[src/rtl/fetch_pkg.sv]
// Shared types and constants for the instruction fetch unit.
package fetch_pkg;

    typedef enum logic [1:0] {
        FETCH  = 2'd0,
        VALID  = 2'd1,
        HALTED = 2'd2
    } fetch_state_t;

    localparam logic [31:0] HALT_OPCODE     = 32'hFFFF_FFFF;
    localparam int          BYTES_PER_INSTR = 4;

endpackage

[src/rtl/fetch_byte_assembler.sv]
// Four-lane byte staging register plus the presented instruction register.
// The load strobe may coincide with the final lane write; the instruction
// register then takes the merged staging value in the same edge.
module fetch_byte_assembler
    import fetch_pkg::*;
#(
    parameter int BYTE_WIDTH = 8,
    parameter int WORD_SIZE  = 32
) (
    input  logic                  clk,
    input  logic                  rst,
    input  logic                  clr,
    input  logic                  wr_en,
    input  logic [1:0]            wr_lane,
    input  logic [BYTE_WIDTH-1:0] wr_data,
    input  logic                  load,
    output logic [WORD_SIZE-1:0]  instr
);

    logic [BYTES_PER_INSTR-1:0][BYTE_WIDTH-1:0] stage_q;
    logic [BYTES_PER_INSTR-1:0][BYTE_WIDTH-1:0] stage_d;

    // Merge the incoming byte into its lane so a load sees all four bytes.
    always_comb begin
        stage_d = stage_q;
        if (wr_en) begin
            stage_d[wr_lane] = wr_data;
        end
    end

    // Staging lanes: cleared on reset or redirect, otherwise lane-written.
    always_ff @(posedge clk) begin
        if (!rst || clr) begin
            stage_q <= '0;
        end else begin
            stage_q <= stage_d;
        end
    end

    // Presented instruction: changes only when a complete word is loaded.
    always_ff @(posedge clk) begin
        if (!rst) begin
            instr <= '0;
        end else if (load) begin
            instr <= stage_d;
        end
    end

endmodule

[src/rtl/instruction_fetch_unit.sv]
// Instruction fetch unit: owns the PC, reads four bytes per instruction from a
// byte-wide 1-cycle-latency memory, presents the little-endian word over a
// valid/ready handshake and accepts branch redirects.
// Optional macro FETCH_HALT_EN: an accepted 32'hFFFF_FFFF word parks the unit
// in HALTED until reset or a branch.
module instruction_fetch_unit
    import fetch_pkg::*;
#(
    parameter int WORD_SIZE  = 32,
    parameter int BYTE_WIDTH = 8,
    parameter int IMEM_DEPTH = 64,
    parameter int ADDR_W     = $clog2(IMEM_DEPTH),
    parameter int RESET_PC   = 0
) (
    input  logic                  clk,
    input  logic                  rst,
    output logic [ADDR_W-1:0]     imem_addr,
    input  logic [BYTE_WIDTH-1:0] imem_rdata,
    output logic [WORD_SIZE-1:0]  instr,
    output logic                  instr_valid,
    input  logic                  instr_ready,
    output logic [ADDR_W-1:0]     pc,
    input  logic                  branch_en,
    input  logic [ADDR_W-1:0]     branch_target,
    output logic                  halted
);

    fetch_state_t      state_q, state_d;
    logic [ADDR_W-1:0] pc_q, pc_d;
    logic [2:0]        cnt_q, cnt_d;
    logic [ADDR_W-1:0] pc_plus4;
    logic [1:0]        addr_off;
    logic              stage_clr;
    logic              stage_wr;
    logic [1:0]        stage_lane;
    logic              instr_load;

    // Sequential word step; wraps explicitly so non-power-of-two depths work.
    assign pc_plus4 = (pc_q == ADDR_W'(IMEM_DEPTH - BYTES_PER_INSTR))
                    ? '0 : pc_q + ADDR_W'(BYTES_PER_INSTR);

    // Byte offset saturates at 3 so the address holds pc+3 once cnt reaches 4.
    assign addr_off  = (cnt_q >= 3'd3) ? 2'd3 : cnt_q[1:0];
    assign imem_addr = pc_q + ADDR_W'(addr_off);

    assign pc          = pc_q;
    assign instr_valid = (state_q == VALID);
`ifdef FETCH_HALT_EN
    assign halted      = (state_q == HALTED);
`else
    assign halted      = 1'b0;
`endif

    // Control state register: state, PC and byte counter.
    always_ff @(posedge clk) begin
        if (!rst) begin
            state_q <= FETCH;
            pc_q    <= ADDR_W'(RESET_PC);
            cnt_q   <= '0;
        end else begin
            state_q <= state_d;
            pc_q    <= pc_d;
            cnt_q   <= cnt_d;
        end
    end

    // Next-state logic; branch overrides fetch progress, handshake and halt.
    always_comb begin
        state_d    = state_q;
        pc_d       = pc_q;
        cnt_d      = cnt_q;
        stage_clr  = 1'b0;
        stage_wr   = 1'b0;
        stage_lane = cnt_q[1:0] - 2'd1;
        instr_load = 1'b0;

        if (branch_en) begin
            state_d   = FETCH;
            pc_d      = branch_target & ~ADDR_W'(3);
            cnt_d     = '0;
            stage_clr = 1'b1;
        end else begin
            case (state_q)
                FETCH: begin
                    stage_wr = (cnt_q != 3'd0);
                    if (cnt_q == 3'd4) begin
                        instr_load = 1'b1;
                        state_d    = VALID;
                    end else begin
                        cnt_d = cnt_q + 3'd1;
                    end
                end
                VALID: begin
                    if (instr_ready) begin
`ifdef FETCH_HALT_EN
                        if (instr == HALT_OPCODE) begin
                            state_d = HALTED;
                        end else begin
                            state_d = FETCH;
                            pc_d    = pc_plus4;
                            cnt_d   = '0;
                        end
`else
                        state_d = FETCH;
                        pc_d    = pc_plus4;
                        cnt_d   = '0;
`endif
                    end
                end
                default: begin
                    state_d = state_q;
                end
            endcase
        end
    end

    fetch_byte_assembler #(
        .BYTE_WIDTH (BYTE_WIDTH),
        .WORD_SIZE  (WORD_SIZE)
    ) u_assembler (
        .clk     (clk),
        .rst     (rst),
        .clr     (stage_clr),
        .wr_en   (stage_wr),
        .wr_lane (stage_lane),
        .wr_data (imem_rdata),
        .load    (instr_load),
        .instr   (instr)
    );

endmodule

[config.mk]
export PLATFORM = ihp-sg13g2
export DESIGN_NAME = instruction_fetch_unit
export DESIGN_NICKNAME = d
export VERILOG_FILES = /design/src/rtl/fetch_pkg.sv /design/src/rtl/fetch_byte_assembler.sv /design/src/rtl/instruction_fetch_unit.sv
export SDC_FILE = /design/constraint.sdc
export NUM_CORES = 1
export LEC_CHECK = 0
export ABC_AREA = 1
export ABC_CLOCK_PERIOD_IN_PS = 1900
export BUFFER_PORTS_ARGS = -buffer_cell sg13g2_buf_2
export CORE_MARGIN = 20
export CORE_UTILIZATION = 60
export CTS_BUF_LIST = sg13g2_buf_8
export DETAILED_ROUTE_END_ITERATION = 16
export PLACE_DENSITY = 0.95
export SKIP_CTS_REPAIR_TIMING = 1
export SYNTH_ARGS = -nofsm -noshare
export SYNTH_HDL_FRONTEND = slang
export SYNTH_SLANG_ARGS = --single-unit
[constraint.sdc]
create_clock -name clk -period 1.9 [get_ports clk]
set_input_delay 0.38 -clock clk [delete_from_list [all_inputs] [get_ports clk]]
set_output_delay 0.38 -clock clk [all_outputs]
set_load 0.05 [all_outputs]
==> impl_metrics.csv, run 1 <==
group,metric,value,unit
setup_path,critPathKind,"flip-flop to flip-flop",
clock_tree,clkTransAtPathRegs,30,ps
global_route,grt_pass1_wl,16200,µm
power,ir_drop,5.64,mV
sta,slew_viol_final,0,
sta,setup-violations-final,0,
finish,diodes,0,
detailed_routing,drtIter0Drc,166,
setup_path,crit_path_end_kind,"flip-flop",
yosys,ys_seq_area_share,58.2,%
placement,portBuffers,58,
clock_tree,cts.path.max_buffers,2,
sta,fin_setup_tns,0,ps
sta,fin_crit,1340,ps
yosys,ys_types,23,
floorplanning,die_area,18200,µm²
sta,slew-limit-headroom,91.2,%
global_route,grt_pass1_vias,2518,
setup_path,rrSetupSlack,560,ps
floorplanning,die_w,135,µm
floorplanning,die_y,135,µm
power,leakage,164,nW
sta,tightestPinTransition,221,ps
yosys,synth_area_leader_cell,"dfrbpq_1",
yosys,synthTopCellsByCount,"dfrbpq_1 (64), nand2_1 (52), o21ai_1 (47)",
sta,fin_skew,5.86,ps
detailed_routing,wire_per_inst,22.2,µm
placement,gp_congestion,0.497,
setup_path,worstPathRequired,2000,ps
finish,area_delta_synth_final,23.5,%
min_path,hold_depth,2,
yosys,post-synth-top-count-cell,"dfrbpq_1",
detailed_routing,via_per_inst,5.40,
yosys,synth_area,5390,µm²
yosys,synth_top_area_share,58.2,%
setup_path,start_kind,"flip-flop",
yosys,synthFlopType,"dfrbpq_1",
setup_path,critPathMaxFanout,8,
clock_tree,cts_htree_levels,4,
yosys,synth-seq-cells,64,
clock_tree,cts.sinks,64,
outcome,violations,"fanout limit",
power,power.density,446,nW/µm²
detailed_routing,vias,2525,
finish,layoutNonFillerInstCount,468,
yosys,ys_top_cells_by_area,"dfrbpq_1 (58%), o21ai_1 (7.9%), nand2_1 (7.0%)",
detailed_routing,wirelength,10400,µm
sta,finalCritPeriodShare,70.6,%
clock_tree,ctsRootBufferMaster,"buf_8",
flow_run,max_cap_viol_count,0,
global_route,grt_max_degree,17,
clock_tree,cts_buffers,17,
floorplanning,fp.coreArea,8580,µm²
yosys,yosys_warnings,1,
finish,drive_above_1_share,19.2,%
floorplanning,row_count,24,
finish,fin_nets,488,
outcome,status,"finished, violations left",
min_path,hp-class,"flip-flop to flip-flop",
global_route,track_usage,8.28,%
sta,rsz0062_at_grt,"no",
sta,finalHoldViolCount,0,
global_route,antenna_found_initial,0,
sta,drv_fanout,1,
setup_path,r2r_cells,7,
detailed_routing,drcViolationCount,0,
detailed_routing,dr.pass1.iters,4,
floorplanning,tap_cells,0,
detailed_routing,final_antenna_net_count,0,
clock_tree,cts_tree,"built",
sta,fmax,746,MHz
clock_tree,clock_latency,220,ps
placement,dpl.cell_count,451,
floorplanning,io_pins,64,
global_route,grt-ovfl-total,0,
floorplanning,start_util,62.8,%
yosys,netlist_instances,330,
yosys,syn_avg_cell_area,16.3,µm²
setup_path,crit_arrival,1440,ps
placement,hpwl,7740,µm
-- critical path: stages, from the launching register on --
cell	delay [ps]
dfrbpq_1	240
nor2_1	120
nand2_1	130
nor2_2	170
buf_1	190
buf_1	200
o21ai_1	90
a21oi_1	80
-- state kept, by name (all words and copies together) (netlist names) --
name / flops
u_assembler.instr: 32
u_assembler.stage_q: 24
pc: 4
cnt_q: 3
state_q: 1
-- final timing paths --
check | from | endpoint
hold reg to reg | u_assembler.instr[26] | u_assembler.instr[26]
setup reg to reg | state_q[0] | u_assembler.instr[6]
setup / recovery | state_q[0] | u_assembler.instr[6]
hold / removal | u_assembler.instr[26] | u_assembler.instr[26]
-- per-stage QoR --
stage          total power [mW]  hold slack [ps]  worst slack (ps)  utilization, %  instance area (µm²)
3_5_place_dp               1.98              294               505            72.9                 6250
6_report                   2.96              300               559            77.6                 6660
3_3_place_gp               1.97              285               559            72.9                 6250
2_1_floorplan              1.94              272               778               -                 5860
5_1_grt                    3.04              310               425            77.6                 6660
4_1_cts                    2.98              301               559            77.6                 6660
-- layer usage --
metal	vias to the layer above	wire, µm	GRT usage, %
Metal5	-	0	0
Metal4	0	377	0.369
Metal3	72	4010	11.1
Metal2	1134	6020	23.3
Metal1	1319	-	-
-- area by class of cell --
cell class | instances | area [µm²]
Sequential cell | 64 | 3140
Fill cell | 341 | 1920
Multi-Input combinational cell | 198 | 1710
Timing Repair Buffer | 82 | 702
Tie cell | 67 | 486
Clock buffer | 17 | 401
Inverter | 40 | 220
-- cell usage in the layout, fill, tap and decap left out, types with 2 or more instances in the layout --
cell      instances
buf_1            23
buf_2            59
tiehi            64
a21oi_2           8
buf_8            17
nand2_1          52
nand3_1           3
o21ai_1          47
nand2_2           3
nor2_1           35
a21oi_1          32
nor2_2            2
a22oi_1           3
tielo             3
dfrbpq_1         64
nand4_1           5
nand2b_1          5
inv_1            39
-- where the power goes --
part / internal, mW / total, mW / switching [mW]
Sequential: 1.84 / 1.84 / 0.00596
Combinational: 0.0286 / 0.122 / 0.0937
Clock: 0.648 / 0.998 / 0.350
-- cell families after synthesis --
kind of cell | Yosys count | synth area share [%]
AND/OR/NAND/NOR | 107 | 15.4
AO/OA/AOI/OAI | 90 | 16.1
flip-flops | 64 | 58.2
buffers and inverters | 66 | 9.77
other | 2 | 0.269
XOR/XNOR | 1 | 0.269
Power figures use the tool's default switching activity.
==> run 2, diff against run 1 <==
--- a/config.mk
+++ b/config.mk
@@ -6,13 +6,13 @@
 export NUM_CORES = 1
 export LEC_CHECK = 0
 export ABC_AREA = 1
-export ABC_CLOCK_PERIOD_IN_PS = 1900
+export ABC_CLOCK_PERIOD_IN_PS = 1300
 export BUFFER_PORTS_ARGS = -buffer_cell sg13g2_buf_2
 export CORE_MARGIN = 20
-export CORE_UTILIZATION = 60
+export CORE_UTILIZATION = 55
 export CTS_BUF_LIST = sg13g2_buf_8
 export DETAILED_ROUTE_END_ITERATION = 16
-export PLACE_DENSITY = 0.95
+export PLACE_DENSITY = 0.91
 export SKIP_CTS_REPAIR_TIMING = 1
 export SYNTH_ARGS = -nofsm -noshare
 export SYNTH_HDL_FRONTEND = slang
==> constraint.sdc (replaced) <==
create_clock -name clk -period 1.3 [get_ports clk]
set_input_delay 0.26 -clock clk [delete_from_list [all_inputs] [get_ports clk]]
set_output_delay 0.26 -clock clk [all_outputs]
set_load 0.05 [all_outputs]
==> run 2 against run 1 <==
The run still ends with fanout limit unresolved. Global-route usage is 0.98 points lower. Cell count increased by 0.21%. Combinational power is 45% higher. Design area is 0.65% higher. Sequential power grew 47%. Die area rose by 6.3%. Worst setup slack worse by 420 ps. Critical path depth stayed put. Non-clock buffer count increased by 1. Flip-flop and latch count is the same. Hold slack got worse by 79 ps. First-iteration DRC count is 45% lower.
==> impl_metrics.csv, run 2 (synthesis results as in run 1) <==
group,metric,value,unit
clock_tree,ctsRootBufferMaster,"buf_8",
min_path,hold_depth,3,
sta,rsz0062_at_grt,"no",
detailed_routing,dr.pass1.iters,4,
sta,finalHoldViolCount,0,
clock_tree,cts.sinks,64,
finish,design_area,6700,µm²
setup_path,critPathBufInv,3,
sta,tightestPinTransition,239,ps
detailed_routing,vias,2433,
sta,fin_skew,6.79,ps
setup_path,cp_slowest_stage_delay,220,ps
sta,slew_viol_final,0,
placement,post_dp_cell_area,6300,µm²
detailed_routing,metal4_length,395,µm
setup_path,crit_top_cell,"inv_1",
sta,fmax,864,MHz
detailed_routing,highest_layer,"Metal4",
detailed_routing,wire_per_inst,21.1,µm
sta,slew-limit-headroom,90.5,%
clock_tree,cts.path.max_buffers,2,
clock_tree,clock_latency,220,ps
floorplanning,io_pins,64,
sta,fin_ws,143,ps
clock_tree,cts_tree,"built",
detailed_routing,via_per_inst,5.19,
setup_path,crit_chain,"inv_1, nor2_1, nand2_2, buf_4, o21ai_1, inv_1, a21oi_1",
placement,hpwl,7870,µm
finish,fin_nets,489,
clock_tree,cts_htree_levels,4,
finish,mostFrequentLayoutCells,"dfrbpq_1 (64), tiehi (64), buf_2 (62)",
min_path,hp-class,"input pin to flip-flop",
floorplanning,die_area,19300,µm²
sta,drv_fanout,1,
setup_path,critPathTopFamily,"simple AND/OR/NAND/NOR gates",
detailed_routing,metal2_length,5490,µm
floorplanning,row_count,25,
clock_tree,cts_buffers,17,
global_route,antenna_found_initial,0,
setup_path,worstPathRequired,1390,ps
floorplanning,die_w,139,µm
outcome,status,"finished, violations left",
setup_path,critical_path_depth,7,
floorplanning,tap_cells,0,
power,leakage,200,nW
sta,fin_crit,1160,ps
sta,fin_hold_ws,221,ps
placement,portBuffers,58,
placement,dpl.cell_count,452,
global_route,grt_pass1_wl,15500,µm
floorplanning,start_util,57.9,%
floorplanning,fp.coreArea,9300,µm²
finish,largest_register_ffs,32,
finish,diodes,0,
outcome,violations,"fanout limit",
sta,fin_setup_tns,0,ps
detailed_routing,wirelength,9880,µm
placement,gp_congestion,0.523,
global_route,grt_max_degree,17,
power,power.density,648,nW/µm²
finish,layoutNonFillerInstCount,469,
power,ir_drop,4.90,mV
global_route,grt-ovfl-total,0,
finish,drive_above_1_share,20.5,%
setup_path,crit_arrival,1250,ps
detailed_routing,wl_metal3,3990,µm
detailed_routing,final_antenna_net_count,0,
setup_path,start_kind,"flip-flop",
detailed_routing,drtIter0Drc,91,
placement,place_ws,102,ps
setup_path,crit_path_end_kind,"flip-flop",
detailed_routing,drcViolationCount,0,
sta,finalCritPeriodShare,89.0,%
sta,setup-violations-final,0,
finish,post-route-util,72.0,%
setup_path,critPathKind,"flip-flop to flip-flop",
global_route,grt_pass1_vias,2473,
finish,top_register,"u_assembler.instr",
setup_path,critPathMaxFanout,8,
finish,area_delta_synth_final,24.4,%
clock_tree,clkTransAtPathRegs,30,ps
setup_path,slowest_stage,"dfrbpq_1",
flow_run,max_cap_viol_count,0,
floorplanning,die_y,139,µm
power,power.total,4.34,mW
global_route,track_usage,7.29,%
setup_path,r2r_cells,7,
-- run 2: path summary, 6_finish.rpt --
kind	end	start	slack, ps
setup / recovery	u_assembler.instr[14]	cnt_q[1]	140
hold / removal	u_assembler.instr[30]	imem_rdata[6]	220
setup reg to reg	u_assembler.instr[14]	cnt_q[1]	140
hold reg to reg	u_assembler.instr[26]	u_assembler.instr[26]	300
-- run 2: area by class of cell --
cell class | count | area, µm²
repair buffers | 83 | 746
fillers | 426 | 2600
inverters | 40 | 220
flip-flops and latches | 64 | 3140
multi-input cells | 198 | 1710
tie cells | 67 | 486
clock buffers | 17 | 401
-- run 2: power by group --
part	internal, mW	switching (mW)	total (mW)
clock network	0.948	0.523	1.47
logic	0.0435	0.134	0.177
registers	2.69	0.00837	2.70
total	3.68	0.665	4.34
-- run 2: routing by layer --
metal	track usage, %	vias up
Metal5	0	-
Metal4	0.192	0
Metal3	10.7	53
Metal2	19.3	1060
Metal1	-	1320
-- run 2: worst register-to-register path: cells and delay by family, from the launching register on --
kind | cells | stage delay, ps
AO/OA/AOI/OAI | 2 | 160
buffers and inverters | 3 | 280
flip-flops | 1 | 220
AND/OR/NAND/NOR | 2 | 370
==> run 3, diff against run 2 <==
--- a/config.mk
+++ b/config.mk
@@ -7,7 +7,7 @@
 export LEC_CHECK = 0
 export ABC_AREA = 1
 export ABC_CLOCK_PERIOD_IN_PS = 1300
-export BUFFER_PORTS_ARGS = -buffer_cell sg13g2_buf_2
+export BUFFER_PORTS_ARGS = -buffer_cell sg13g2_buf_4
 export CORE_MARGIN = 20
 export CORE_UTILIZATION = 55
 export CTS_BUF_LIST = sg13g2_buf_8
==> run 3 against run 2 <==
The run still ends with fanout limit unresolved. Global-route usage up 0.28 points. Register-to-register slack worse by 70 ps. Via count up 4.6%. Flip-flop and latch count unchanged. Wire length up 7.7%. Cell count up 0.85%. Design area up 5.0%. Hold slack worse by 6.7 ps. Worst setup slack worse by 68 ps. Largest cell class unchanged. Highest routed layer unchanged.
==> impl_metrics.csv, run 3 (synthesis results as in run 1) <==
group,metric,value,unit
clock_tree,cts.sinks,64,
min_path,hp-class,"input pin to flip-flop",
flow_run,max_cap_viol_count,0,
finish,fin_nets,493,
global_route,grt_max_degree,17,
setup_path,worstPathRequired,1390,ps
min_path,hp-start,"rst",
sta,finalHoldViolCount,0,
sta,finalCritPeriodShare,94.2,%
detailed_routing,via_per_inst,5.38,
detailed_routing,vias,2544,
outcome,status,"finished, violations left",
finish,register_area,3140,µm²
sta,fin_skew,2.65,ps
global_route,track_usage,7.57,%
finish,mostFrequentLayoutCells,"dfrbpq_1 (64), tiehi (64), buf_4 (60)",
sta,fin_setup_tns,0,ps
setup_path,crit_arrival,1310,ps
detailed_routing,wire_per_inst,22.5,µm
global_route,grt_pass1_vias,2469,
clock_tree,cts.path.max_buffers,2,
finish,largest_register_ffs,32,
detailed_routing,dr.pass1.iters,4,
floorplanning,die_y,139,µm
global_route,grt-ovfl-total,0,
sta,slew-limit-headroom,90.9,%
sta,slew_viol_final,0,
clock_tree,clock_latency,220,ps
sta,fmax,816,MHz
global_route,busiest_layer,"Metal2",
detailed_routing,drcViolationCount,0,
floorplanning,tap_cells,0,
floorplanning,fp.coreArea,9300,µm²
power,ir_drop,5.12,mV
outcome,violations,"fanout limit",
power,power.density,620,nW/µm²
finish,drive_above_1_share,20.9,%
finish,area_delta_synth_final,30.6,%
setup_path,start_kind,"flip-flop",
detailed_routing,final_antenna_net_count,0,
clock_tree,ctsRootBufferMaster,"buf_8",
min_path,hold_depth,3,
clock_tree,cts_buffers,17,
global_route,grt_pass1_wl,16000,µm
sta,setup-violations-final,0,
global_route,antenna_found_initial,0,
global_route,gr-usage-metal3,10.3,%
finish,design_area,7030,µm²
sta,fin_crit,1220,ps
setup_path,critPathKind,"flip-flop to flip-flop",
min_path,hold_end,"pc[4]",
floorplanning,io_pins,64,
detailed_routing,wirelength,10600,µm
finish,fillers,404,
finish,diodes,0,
setup_path,r2r_cells,7,
clock_tree,cts_htree_levels,4,
setup_path,timing.rr.end,"u_assembler.instr[29]",
clock_tree,cts_tree,"built",
global_route,use_metal2,21.4,%
sta,drv_fanout,1,
floorplanning,die_area,19300,µm²
clock_tree,clkTransAtPathRegs,30,ps
sta,tightestPinTransition,229,ps
finish,top_register,"u_assembler.instr",
finish,multiInputGateArea,1710,µm²
detailed_routing,drtIter0Drc,172,
placement,gp_congestion,0.514,
power,leakage,190,nW
setup_path,crit_path_end_kind,"flip-flop",
setup_path,r2r-start,"state_q[0]",
setup_path,rrSetupSlack,80,ps
floorplanning,row_count,25,
setup_path,critPathMaxFanout,8,
placement,portBuffers,58,
placement,post_dp_cell_area,6600,µm²
floorplanning,die_w,139,µm
placement,hpwl,8210,µm
global_route,use_metal4,0,%
sta,rsz0062_at_grt,"no",
floorplanning,start_util,57.9,%
run 3: power by group:
group	total, mW	switching [mW]	internal [mW]
clock network	1.46	0.515	0.947
logic	0.200	0.138	0.0621
registers	2.70	0.00984	2.69
total	4.36	0.663	3.70
run 3: worst max-delay path by stage:
stage                           from                    end  slack, ps  cells after the start
after floorplan           state_q[0]  u_assembler.instr[16]        220                      7
after global placement    state_q[0]  u_assembler.instr[14]        140                      7
after detailed placement  state_q[0]  u_assembler.instr[28]         90                      7
after CTS                 state_q[0]  u_assembler.instr[29]         50                      7
after global routing      state_q[0]  u_assembler.instr[29]          6                      7
final                     state_q[0]  u_assembler.instr[29]         80                      7
run 3: cell type report:
cell class | count | area share [%]
flip-flops and latches | 64 | 44.6
inverters | 40 | 3.12
repair buffers | 87 | 15.4
tie cells | 67 | 6.91
clock buffers | 17 | 5.70
multi-input cells | 198 | 24.3
run 3: per-layer routing:
layer / up-vias / wire length, µm
Metal5: - / 0
Metal2: 1157 / 6220
Metal3: 72 / 4080
Metal1: 1315 / -
Metal4: 0 / 341
run 3: worst max-delay path: stages, from the launching register on:
cell      delay, ps
dfrbpq_1        250
nor2_1          120
nand2_1         120
nor2_2          120
buf_2           160
buf_2           150
nand2_1          80
a21oi_1         100
run 3: through the flow:
| stage | hold WS [ps] | utilization [%] | worst slack (ps) | cells | power, mW |
|---|---|---|---|---|---|
| final | 214 | 75.6 | 75.0 | 473 | 4.36 |
| after global routing | 200 | 75.6 | 6.39 | 473 | 4.47 |
| after CTS | 203 | 75.3 | 47.4 | 469 | 4.37 |
| after detailed placement | 295 | 71.0 | 85.9 | 452 | 2.91 |
| after global placement | 286 | 71.0 | 136 | 452 | 2.90 |
| after floorplan | 272 | - | 224 | 395 | 2.84 |
